<file path="src/rtl/fxy_sweep_ctrl.sv">
// Exhaustive self-check sequencer for a small combinational unit: walks every input
// vector, waits a settle time, captures the outputs and grades them against a golden table.
module fxy_sweep_ctrl #(
  parameter int NIN    = 2,
  parameter int NOUT   = 2,
  parameter int SETTLE = 1,
  parameter logic [NOUT*(2**NIN)-1:0] EXPECT = 8'h5E
) (
  input  logic                     clk,
  input  logic                     reset,
  input  logic                     start,
  input  logic                     abort,
  output logic [NIN-1:0]           vec_out,
  output logic                     drive_en,
  input  logic [NOUT-1:0]          res_in,
  output logic                     busy,
  output logic                     done,
  output logic                     pass,
  output logic [NIN:0]             err_cnt,
  output logic [NIN-1:0]           first_fail,
  output logic [NOUT*(2**NIN)-1:0] result
);

  localparam int NVEC = 2**NIN;
  localparam int RW   = NOUT*NVEC;
  localparam logic [NIN-1:0] LAST_IDX    = NIN'(NVEC-1);
  localparam logic [3:0]     SETTLE_LAST = 4'(SETTLE-1);

  typedef enum logic [1:0] {S_IDLE, S_DRIVE, S_SAMPLE, S_DONE} state_t;

  state_t          state_q, state_d;
  logic [NIN-1:0]  idx_q, idx_d;
  logic [3:0]      cnt_q, cnt_d;
  logic [NIN-1:0]  vec_out_q, vec_out_d;
  logic            drive_en_q, drive_en_d;
  logic            busy_q, busy_d;
  logic            done_q, done_d;
  logic            pass_q, pass_d;
  logic [NIN:0]    err_cnt_q, err_cnt_d;
  logic [NIN-1:0]  first_fail_q, first_fail_d;
  logic [RW-1:0]   result_q, result_d;
  logic            mismatch;

  always_ff @(posedge clk or posedge reset) begin
    if (reset) begin
      state_q      <= S_IDLE;
      idx_q        <= '0;
      cnt_q        <= '0;
      vec_out_q    <= '0;
      drive_en_q   <= 1'b0;
      busy_q       <= 1'b0;
      done_q       <= 1'b0;
      pass_q       <= 1'b0;
      err_cnt_q    <= '0;
      first_fail_q <= '0;
      result_q     <= '0;
    end else begin
      state_q      <= state_d;
      idx_q        <= idx_d;
      cnt_q        <= cnt_d;
      vec_out_q    <= vec_out_d;
      drive_en_q   <= drive_en_d;
      busy_q       <= busy_d;
      done_q       <= done_d;
      pass_q       <= pass_d;
      err_cnt_q    <= err_cnt_d;
      first_fail_q <= first_fail_d;
      result_q     <= result_d;
    end
  end

  always_comb begin
    state_d = state_q;
    idx_d   = idx_q;
    cnt_d   = cnt_q;
    case (state_q)
      S_IDLE: begin
        if (start) begin
          state_d = S_DRIVE;
          idx_d   = '0;
          cnt_d   = '0;
        end
      end
      S_DRIVE: begin
        if (abort) begin
          state_d = S_IDLE;
        end else if (cnt_q == SETTLE_LAST) begin
          state_d = S_SAMPLE;
        end else begin
          cnt_d = cnt_q + 4'd1;
        end
      end
      S_SAMPLE: begin
        if (abort) begin
          state_d = S_IDLE;
        end else if (idx_q == LAST_IDX) begin
          state_d = S_DONE;
        end else begin
          state_d = S_DRIVE;
          idx_d   = idx_q + 1'b1;
          cnt_d   = '0;
        end
      end
      S_DONE:  state_d = S_IDLE;
      default: state_d = S_IDLE;
    endcase
  end

  // Outputs are computed from the next state so that every port comes straight off a flop.
  always_comb begin
    mismatch     = (res_in != EXPECT[idx_q*NOUT +: NOUT]);
    busy_d       = (state_d == S_DRIVE) || (state_d == S_SAMPLE);
    drive_en_d   = busy_d;
    vec_out_d    = busy_d ? idx_d : '0;
    done_d       = (state_d == S_DONE);
    pass_d       = pass_q;
    err_cnt_d    = err_cnt_q;
    first_fail_d = first_fail_q;
    result_d     = result_q;

    if (state_q == S_IDLE && start) begin
      result_d     = '0;
      err_cnt_d    = '0;
      first_fail_d = '0;
      pass_d       = 1'b0;
    end

    if ((state_q == S_DRIVE || state_q == S_SAMPLE) && abort) begin
      pass_d = 1'b0;
    end

    if (state_q == S_SAMPLE && !abort) begin
      result_d[idx_q*NOUT +: NOUT] = res_in;
      if (mismatch) begin
        err_cnt_d = err_cnt_q + (NIN+1)'(1);
        if (err_cnt_q == '0) begin
          first_fail_d = idx_q;
        end
      end
    end

    // Grade on the updated count so the final sample is included.
    if (state_d == S_DONE) begin
      pass_d = (err_cnt_d == '0);
    end
  end

  assign vec_out    = vec_out_q;
  assign drive_en   = drive_en_q;
  assign busy       = busy_q;
  assign done       = done_q;
  assign pass       = pass_q;
  assign err_cnt    = err_cnt_q;
  assign first_fail = first_fail_q;
  assign result     = result_q;

endmodule

</file>
<file path="config.mk">
export PLATFORM = ihp-sg13g2
export DESIGN_NAME = fxy_sweep_ctrl
export DESIGN_NICKNAME = d
export VERILOG_FILES = /design/src/rtl/fxy_sweep_ctrl.sv
export SDC_FILE = /design/constraint.sdc
export NUM_CORES = 1
export LEC_CHECK = 0
export BUFFER_PORTS_ARGS = -buffer_cell sg13g2_buf_2
export CAP_MARGIN = 20
export CELL_PAD_IN_SITES_DETAIL_PLACEMENT = 0
export CELL_PAD_IN_SITES_GLOBAL_PLACEMENT = 1
export CORE_MARGIN = 35
export CORE_UTILIZATION = 44
export DETAILED_ROUTE_END_ITERATION = 12
export PLACE_DENSITY_LB_ADDON = 0.05
export SYNTH_ARGS = -nofsm -noshare
export SYNTH_HDL_FRONTEND = slang
export SYNTH_SLANG_ARGS = --single-unit
</file>
<file path="constraint.sdc">
create_clock -name clk -period 1.45 [get_ports clk]
set_clock_uncertainty 0.1 [all_clocks]
set_input_delay 0.29 -clock clk [delete_from_list [all_inputs] [get_ports clk]]
set_output_delay 0.29 -clock clk [all_outputs]
set_load 0.1 [all_outputs]
</file>
==> metrics.txt, run 1 <==
peak supply drop=between 5 and 6 mV; power density relative to cell area=about 840 nW/µm²; setup ws final=around 0.26 ns; number of sinks driven by the clock tree=26; library cell occupying the most area in the post-synthesis netlist=sg13g2_dfrbpq_1; global-route wire length before repair=between 6000 and 7000 µm; Crit path required time=between 1 and 1.5 ns; post-layout minimum cycle time=1.19 ns; Place WS=around 0.15 ns; post-CTS sizing=0; Cell Area, Placed=2520 µm²; relative contribution of the clock network to total power=between 10% and 20%; count of input and output buffers=24; Nets=173; top area cells in the synthesized netlist=sg13g2_dfrbpq_1 (55%), sg13g2_o21ai_1 (6.7%), sg13g2_nand2_1 (5.7%); share of power burned in registers=56.7%; number of buffers inserted during clock tree synthesis=5; DRC violation count after routing=0; Post-synth top flop=sg13g2_dfrbpq_1; Die Footprint=between 20000 and 25000 µm²; result of the run=finished clean; routed wl Metal3=1980 µm; fraction of final layout cells with drive strength greater than 1=21.0%; aggregate global-route resource usage=2.80%; vias in the first global route=roughly 1000; number of tap instances=0; Logic pwr share=30.5%; total number of vias=roughly 970; CTS tree=done; mean area per synthesized cell=17.5 µm²; Std-Cell Core Area=~5000 µm²; unrepaired setup endpoints after global routing=no; most frequent cell after synthesis=sg13g2_dfrbpq_1; uppermost routed layer=Metal4; detailed router's first-iteration violation count=53; share of the synthesized area in the top cell type=roughly 55%; total iterations of the first detailed-routing run=4; critical path endpoint category=register; post-route clock period utilization=81.9%; total of warnings raised by yosys=1; number of distinct library cells after synthesis=31; Worst Path Class, Setup=register to register; clock tree buffer depth=2; Final TNS setup=0 ns; max-fanout violation count=0; slew at the pin with the worst max-slew slack=0.364 ns; switching portion of total power=between 30% and 40%; number of top-level pins=25; post-cts hold buffer count=0; synth cell count leaders=sg13g2_dfrbpq_1 (26), sg13g2_nand2_1 (18), sg13g2_o21ai_1 (17); Post CTS Setup Buffer Count=0; max capacitance violation total=0; number of instances in the synthesized netlist=132; clock slew at reported path FFs=about 0.050 ns; mean number of vias per cell=5.78; pins over their slew limit=0; diodes inserted=0; largest net degree at the start of global routing=9; number of antenna violations at the first check in global routing=0; Final Routed Wirelength=~4100 µm; synthesis-to-layout area growth=12.6%; clock latency on the worst-skew pair=between 0.15 and 0.2 ns; switching power=approximately 0.71 mW; CP arrival=about 1.2 ns; final RePlAce weighted congestion=slightly above 0.5; hold crit path type=input pin to register; detailed-placement wirelength estimate=3300 µm; wl on Metal2=2140 µm; final hold vios=0; initial core utilization=a little under half; overall overflow remaining after global route=0; max_slew headroom=~85%; Max Clk Rate=roughly 0.84 GHz; final antenna-violating net count=0; standard-cell row count=18; post-DR wirelength/cell=about 25 µm; number of H-tree levels=2; type of element launching the critical path=register; Seq cells post-synth=26; overall power after layout=around 2.2 mW; height of the die=about 140 µm; CTS root buf=sg13g2_buf_4; leakage power=155 nW; Synthesized Nets=between 100 and 150; Metal4 wire length=roughly 7 µm; cell area after synthesis=approximately 2300 µm²; crit-path max FO=7; Pint=~1.5 mW; finished layout cell area=around 2600 µm²; number of endpoints failing setup at the final stage=0; die outline width=roughly 140 µm; sequential element share of the synthesized area=55.1%
cells by family (layout without fill, tap and decap cells):
group / Yosys count / in the layout / share of synthesized area [%]
buffers and inverters: 16 / 51 / 6.05
muxes: 5 / 5 / 3.93
AOI/OAI and AO/OA: 25 / 25 / 10.5
xor gates and xnor gates: 2 / 2 / 1.26
DFF: 26 / 26 / 55.1
and+or+nand+nor: 58 / 58 / 23.1
sequential cells by signal (all words and copies together) (netlist names):
register	count
idx_q	2
vec_out	2
busy	1
err_cnt	3
result	8
first_fail	2
pass	1
cnt_q	4
done	1
state_q	2
worst max-delay path, cell delays in order (launching register included):
cell and delay (ns):
sg13g2_dfrbpq_1 0.25, sg13g2_buf_1 0.15, sg13g2_nor2b_1 0.22, sg13g2_nand2b_1 0.13, sg13g2_o21ai_1 0.10, sg13g2_and2_1 0.12
per-layer routing:
metal	up-vias	global-route usage [%]
Metal4	0	0
Metal3	2	5.28
Metal2	429	5.99
Metal1	535	-
Metal5	-	0
path summary, 6_finish.rpt:
kind	from	to	slack, ns	cells after the start
setup / recovery	state_q[0]	vec_out[1]	0.26	5
hold / removal	res_in[1]	result[3]	0.19	3
setup reg to reg	state_q[0]	vec_out[1]	0.26	5
hold reg to reg	result[6]	result[6]	0.19	2
max in group asynchronous	reset	result[4]	0.61	3
min in group asynchronous	reset	pass	0.34	2
stage by stage:
stage | cells | util, % | hold slack, ns
3_5_place_dp | 160 | 51.4 | 0.179
3_3_place_gp | 160 | 51.4 | 0.176
2_1_floorplan | 132 | - | 0.203
6_report | 167 | 53.1 | 0.188
4_1_cts | 167 | 53.1 | 0.177
5_1_grt | 167 | 53.1 | 0.183
layout by cell type, fill, tap and decap left out, types with 2 or more instances in the layout:
cell type	n
sg13g2_buf_1	10
sg13g2_buf_2	25
sg13g2_buf_4	5
sg13g2_a21oi_1	2
sg13g2_nor3_1	3
sg13g2_dfrbpq_1	26
sg13g2_inv_1	11
sg13g2_o21ai_1	17
sg13g2_nand2_1	18
sg13g2_mux2_1	5
sg13g2_or2_1	2
sg13g2_nand3_1	9
sg13g2_nor2_1	5
sg13g2_nand2b_1	4
sg13g2_a22oi_1	3
sg13g2_nor4_1	3
sg13g2_a21o_1	3
sg13g2_and2_1	4
area by class of cell:
| class | instances | area [µm²] |
|---|---|---|
| clock buffers | 5 | 72.6 |
| repair buffers | 35 | 299 |
| fillers | 279 | 2300 |
| multi-input cells | 90 | 896 |
| flip-flops and latches | 26 | 1270 |
| clock inverters | 2 | 10.9 |
| inverters | 9 | 49.0 |
power groups by stage:
stage          Clock (mW)  Sequential (mW)  Combinational (mW)
2_1_floorplan           0             1.43               0.379
3_3_place_gp            0             1.25               0.670
3_5_place_dp            0             1.25               0.670
4_1_cts             0.293             1.24               0.671
5_1_grt             0.320             1.25               0.710
6_report            0.279             1.24               0.666
Note: power is estimated with default switching activity, not from simulation.
==> run 2, diff against run 1 <==
Settings changed: CORE_UTILIZATION 44 to 40.
Clock period 1.45 ns to 0.96 ns, I/O delays scaled along.
==> run 2 against run 1 <==
The run now ends with negative setup slack unresolved. Die area up 5.0%. Clock power up 60%. Final cell count up 23%. Sequential share of layout area down 7.0 points. Cell area up 18%. Global-route usage up 0.20 points. Fmax up 14%. Count of clock-buffer cells in the layout up 1. Core utilization up 3.3 points. First-iteration DRC count down 30%. Largest cell class unchanged.
==> metrics.txt, run 2 (synthesis gave the netlist of run 1 again) <==
result of the run=complete, but fails checks; failing checks=negative setup slack; standard-cell row count=19 (+1); aggregate global-route resource usage=3.01% (+0.20 points); CTS tree=done; number of endpoints failing setup at the final stage=15 (+15); largest net degree at the start of global routing=9 (unchanged); mean number of vias per cell=5.33 (-7.8%); post-layout minimum cycle time=1.04 ns (-0.150 ns); total iterations of the first detailed-routing run=4 (unchanged); Nets=210 (+21%); commonest non-fill, non-tap cells in the layout=sg13g2_buf_2 (34), sg13g2_buf_1 (33), sg13g2_dfrbpq_1 (18); worst stage delay on the critical path=0.20 ns (-0.05 ns); register area=1290 µm² (+1.1%); number of tap instances=0 (unchanged); end-of-flow core utilization=56.4% (+3.3 points); die outline width=146 µm (+2.5%); CTS root buf=sg13g2_buf_4; pins over their slew limit=0 (unchanged); routed wl Metal3=2240 µm (+13%); initial core utilization=42.4% (-4.7 points); total number of vias=1093 (+13%); Std-Cell Core Area=5450 µm² (+11%); final RePlAce weighted congestion=0.491 (-3.2%); Metal4 routing resource usage after global routing=0% (unchanged); crit-path max FO=3 (-4); multi-input gate area in the final layout=956 µm² (+6.7%); Final Routed Wirelength=4770 µm (+16%); finished layout cell area=3070 µm² (+18%); setup ws final=-0.0776 ns (-0.340 ns); detailed-placement wirelength estimate=3670 µm (+11%); detailed router's first-iteration violation count=37 (-30%); clock slew at reported path FFs=0.05 ns (about the same); number of top-level pins=25 (unchanged); type of element launching the critical path=register; crit-path cells=nor4_2 -> nor3_2 -> o21ai_1 -> buf_2 -> nand2_2 -> o21ai_1; synthesis-to-layout area growth=33.0%; clock tree buffer depth=2 (unchanged); height of the die=146 µm (+2.5%); number of H-tree levels=2 (unchanged); clock latency on the worst-skew pair=0.20 ns (about the same); wl on Metal2=2520 µm (+18%); number of antenna violations at the first check in global routing=0 (unchanged); max-fanout violation count=0 (unchanged); global-route wire length before repair=7310 µm (+16%); flip-flop count of the largest register, all copies and words added=8 (unchanged); CP arrival=1.01 ns (-0.15 ns); Metal3 Use GR=5.41% (+0.14 points); DRC violation count after routing=0 (unchanged); count of input and output buffers=24 (unchanged); leakage power=162 nW (+4.3%); Place WS=-0.183 ns (-0.334 ns); busiest metal layer after global routing=Metal2; number of buffers inserted during clock tree synthesis=5 (unchanged); Crit path required time=0.93 ns (-0.49 ns); global-route Metal2 utilization=6.73% (+0.74 points); master of the slowest instance on the critical path=sg13g2_dfrbpq_2; vias in the first global route=1189 (+15%); Max Clk Rate=0.964 GHz (+14%); overall overflow remaining after global route=0 (unchanged); Metal4 wire length=7 µm (unchanged); Cell Area, Placed=2790 µm² (+11%); FILL cells=324 (+16%); peak supply drop=27.5 mV (+370%); max capacitance violation total=0 (unchanged); slew at the pin with the worst max-slew slack=0.222 ns (-0.142 ns); final antenna-violating net count=0 (unchanged); diodes inserted=0 (unchanged); Worst Path Class, Setup=register to register; most frequent standard cell in the layout excluding fill and tap cells=sg13g2_buf_2; critical path endpoint category=register; hold crit path type=input pin to register; unrepaired setup endpoints after global routing=yes; crit-path most repeated cell=sg13g2_o21ai_1; post-DR wirelength/cell=23.3 µm (-5.8%); post-route clock period utilization=108% (+26 points); final hold vios=0 (unchanged); fraction of final layout cells with drive strength greater than 1=35.1% (+14 points); power density relative to cell area=1220 nW/µm² (+46%); max_slew headroom=91.2% (+5.7 points); number of sinks driven by the clock tree=26 (unchanged); Die Footprint=21300 µm² (+5.0%)
run 2: changes by cell type in the layout (fill, tap and decap cells not counted), moves of 2 or more:
cell | previous run | this run
sg13g2_dfrbpq_2 | 0 | 8
sg13g2_buf_2 | 25 | 34
sg13g2_buf_1 | 10 | 33
sg13g2_dfrbpq_1 | 26 | 18
sg13g2_buf_8 | 0 | 3
sg13g2_buf_4 | 5 | 7
sg13g2_nand2_1 | 18 | 13
sg13g2_nand2_2 | 0 | 5
sg13g2_nor4_1 | 3 | 1
sg13g2_nor4_2 | 1 | 3
run 2: worst max-delay path, delay by kind of cell (launching register included):
| kind | cells | cell delay [ns] |
|---|---|---|
| compound gates | 2 | 0.19 |
| buf+inv | 1 | 0.13 |
| flops | 1 | 0.20 |
| simple gates | 3 | 0.30 |
run 2: metal layers:
metal | part of all wire [%] | vias to the layer above
Metal1 | - | 610
Metal2 | 53 | 477
Metal3 | 47 | 6
Metal4 | 0.15 | 0
Metal5 | 0 | -
run 2: metrics by stage:
step / setup TNS [ns] / hold WS [ns] / power [mW] / instances
2_1_floorplan: -0.361 / 0.188 / 2.79 / 132
3_3_place_gp: -2.51 / 0.177 / 3.07 / 192
3_5_place_dp: -2.82 / 0.186 / 3.09 / 192
4_1_cts: -0.834 / 0.151 / 3.70 / 204
5_1_grt: -2.00 / 0.155 / 3.92 / 205
6_report: -0.622 / 0.151 / 3.75 / 205
run 2: power by group:
part | internal, mW | total [mW] | switching [mW]
Clock | 0.211 | 0.447 | 0.236
Combinational | 0.572 | 1.46 | 0.887
Sequential | 1.75 | 1.84 | 0.0923
run 2: layout make-up:
class	count	share of cell area [%]
flip-flops and latches	26	41.9
repair buffers	72	22.3
clock buffers	6	2.60
multi-input cells	90	31.1
clock inverters	2	0.354
inverters	9	1.65
run 2: timing repair:
action	in CTS	in global routing
hold buffers	0	0
setup endpoints to repair	24	26
gates resized for setup	26	7
setup buffers	4	1
pin swaps	17	6
run 2: final timing paths:
check | from | to | slack (ns) | depth (start not counted)
max | cnt_q[2] | cnt_q[2] | -0.08 | 6
max in group asynchronous | reset | result[5] | 0.38 | 3
min reg2reg | result[2] | result[2] | 0.20 | 2
min in group asynchronous | reset | state_q[1] | 0.17 | 2
min | res_in[0] | result[4] | 0.15 | 4
max reg2reg | cnt_q[2] | cnt_q[2] | -0.08 | 6
==> run 3, diff against run 2 <==
Settings changed: ABC_AREA set to 1, CORE_UTILIZATION 40 to 38, HOLD_SLACK_MARGIN set to 0.08.
Clock period 0.96 ns to 0.86 ns, I/O delays scaled along.
==> run 3 against run 2 <==
The flow still finishes with violations (negative setup slack). Synthesized cell count is 2.3% higher. Critical path depth is 2 higher. Critical endpoint is now cnt_q[1]. Core utilization is 4.4 points higher. Routed wire length is 0.76% higher. Combinational power is 8% higher. Final cell count is 7.8% higher. Largest cell class unchanged. First-iteration DRC count is 46% higher. Clock power is 13% higher. Count of clock-buffer cells in the layout stayed put.
==> metrics.txt, run 3 <==
diodes inserted=0 (unchanged); CP arrival=1.11 ns (+0.10 ns); Metal4 wire length=21 µm (+200%); peak supply drop=9.75 mV (-65%); Worst Path Class, Setup=register to register; mean number of vias per cell=5.10 (-4.4%); CTS root buf=sg13g2_buf_4; post-DR wirelength/cell=21.7 µm (-6.5%); mean area per synthesized cell=16.2 µm² (-7.3%); initial core utilization=40.2% (-2.2 points); max-fanout violation count=0 (unchanged); global-route wire length before repair=7500 µm (+2.6%); flip-flop count of the largest register, all copies and words added=8 (unchanged); total instance count after detailed placement=198 (+3.1%); number of endpoints failing setup at the final stage=26 (+11); most frequent cell after synthesis=sg13g2_dfrbpq_1; number of H-tree levels=2 (unchanged); Hold Crit Endpoint=result[2]; Nets=226 (+7.6%); die outline width=146 µm (about the same); CTS tree=done; commonest non-fill, non-tap cells in the layout=sg13g2_buf_1 (44), sg13g2_o21ai_1 (19), sg13g2_buf_8 (18); share of the synthesized area in the top cell type=58.2% (+3.0 points); clock latency on the worst-skew pair=0.19 ns (about the same); pins over their slew limit=0 (unchanged); overall overflow remaining after global route=0 (unchanged); DRC violation count after routing=0 (unchanged); synth cell count leaders=sg13g2_dfrbpq_1 (26), sg13g2_nand2_1 (23), sg13g2_inv_1 (19), sg13g2_o21ai_1 (19), sg13g2_nand3_1 (15); total number of vias=1127 (+3.1%); Die Footprint=21300 µm² (-0.10%); leakage power=157 nW (-3.3%); Post-synth top flop=sg13g2_dfrbpq_1; library cell occupying the most area in the post-synthesis netlist=sg13g2_dfrbpq_1; sequential element share of the synthesized area=58.2% (+3.0 points); hold-critical path depth=4 (unchanged); failing checks=negative setup slack; max capacitance violation total=0 (unchanged); number of buffers inserted during clock tree synthesis=5 (unchanged); worst reg2reg path startpoint=cnt_q[2]; post-cts hold buffer count=0 (unchanged); total iterations of the first detailed-routing run=4 (unchanged); Seq cells post-synth=26 (unchanged); largest net degree at the start of global routing=9 (unchanged); Reg2Reg Depth=8 (+2); unrepaired setup endpoints after global routing=yes; height of the die=146 µm (about the same); setup ws final=-0.279 ns (-0.202 ns); number of antenna violations at the first check in global routing=0 (unchanged); crit-path max FO=6 (+3); number of top-level pins=25 (unchanged); beginning of the worst hold path=res_in[0]; critical path endpoint category=register; Min Hold Slack=0.115 ns (-0.0359 ns); wl on Metal2=2680 µm (+6.0%); final RePlAce weighted congestion=0.487 (-0.90%); number of sinks driven by the clock tree=26 (unchanged); top area cells in the synthesized netlist=sg13g2_dfrbpq_1 (58%), sg13g2_o21ai_1 (7.9%), sg13g2_nand2_1 (7.6%); synthesis-to-layout area growth=51.3%; routed wl Metal3=2110 µm (-5.8%); Place WS=-0.255 ns (-0.0717 ns); number of tap instances=0 (unchanged); type of element launching the critical path=register; final hold vios=0 (unchanged); result of the run=complete, but fails checks; fraction of final layout cells with drive strength greater than 1=40.7% (+5.6 points); post-layout minimum cycle time=1.14 ns (+0.102 ns); clock tree buffer depth=2 (unchanged); Crit path required time=0.83 ns (-0.10 ns); total of warnings raised by yosys=1 (unchanged); aggregate global-route resource usage=3.10% (+0.091 points); detailed-placement wirelength estimate=3730 µm (+1.5%); vias in the first global route=1222 (+2.8%); Std-Cell Core Area=5450 µm² (unchanged); count of input and output buffers=24 (unchanged); number of instances in the synthesized netlist=135 (+2.3%); Final Routed Wirelength=4800 µm (+0.76%); slew at the pin with the worst max-slew slack=0.149 ns (-0.0725 ns); slack of the worst reg-to-reg path=-0.28 ns (-0.20 ns); final antenna-violating net count=0 (unchanged); max_slew headroom=94.1% (+2.9 points); detailed router's first-iteration violation count=54 (+46%); number of distinct library cells after synthesis=20 (-35%); clock slew at reported path FFs=0.05 ns (about the same); Synthesized Nets=141 (+2.2%); overall power after layout=4.11 mW (+9.7%); post-route clock period utilization=132% (+24 points); most frequent standard cell in the layout excluding fill and tap cells=sg13g2_buf_1; hold crit path type=input pin to register; final non-filler cell total=221 (+7.8%); power density relative to cell area=1240 nW/µm² (+1.7%); Max Clk Rate=0.878 GHz (-8.9%); standard-cell row count=19 (unchanged); endpoint of the worst register-to-register path=cnt_q[1]; cell area after synthesis=2190 µm² (-5.2%)
run 3: cell type report:
class,count,area (µm²)
clock inverter,2,10.9
multi-input combinational,84,820
fill,306,2130
sequential,26,1300
clock buffer,6,79.8
inverter,23,152
timing repair buffer,80,953
run 3: kinds of logic (layout without fill, tap and decap cells):
| kind of cell | after synthesis | count (layout) | share of synthesized area [%] |
|---|---|---|---|
| AND/OR/NAND/NOR | 58 | 58 | 22.9 |
| flip-flops | 26 | 26 | 58.2 |
| buffers and inverters | 25 | 111 | 7.13 |
| AO/OA/AOI/OAI | 22 | 22 | 9.11 |
| XOR/XNOR | 4 | 4 | 2.65 |
run 3: routing by layer:
layer	track usage [%]	part of all wire [%]	vias up
Metal4	0	0.44	0
Metal5	0	0	-
Metal1	-	-	624
Metal2	7.26	56	493
Metal3	5.31	44	10
run 3: metrics by stage:
step                      cell area, µm²  TNS (ns)  utilization, %
final                               3310     -4.44            60.8
after detailed placement            2760     -3.82            50.7
after floorplan                     2220     -1.34               -
after global routing                3310     -6.65            60.8
after CTS                           3180     -3.88            58.4
after global placement              2760     -3.67            50.7
run 3: how the worst max path moves through the flow:
stage               startpoint    endpoint  slack, ns
CTS                 state_q[1]        pass      -0.22
global placement         abort        pass      -0.23
global route          cnt_q[2]    cnt_q[2]      -0.37
floorplan           state_q[1]  vec_out[0]      -0.15
detailed placement  state_q[1]        pass      -0.25
finish                cnt_q[2]    cnt_q[1]      -0.28
run 3: repair_timing:
item | 4_1_cts | 5_1_grt
endpoints found under the setup margin | 44 | 39
setup buffers | 14 | 2
pin swaps | 20 | 15
gates cloned | 0 | 0
resized for setup | 46 | 17
run 3: where the power goes:
group          switching, mW  internal (mW)
Sequential             0.106           1.92
Combinational          0.926          0.654
Clock                  0.267          0.235
run 3: critical path, stage by stage (launching register included):
cell and delay (ns):
sg13g2_dfrbpq_2 0.20, sg13g2_inv_2 0.03, sg13g2_nand4_1 0.16, sg13g2_nand3_1 0.09, sg13g2_nand3_1 0.14, sg13g2_nand2_2 0.12, sg13g2_buf_8 0.10, sg13g2_nand2_2 0.04
sg13g2_o21ai_1 0.03
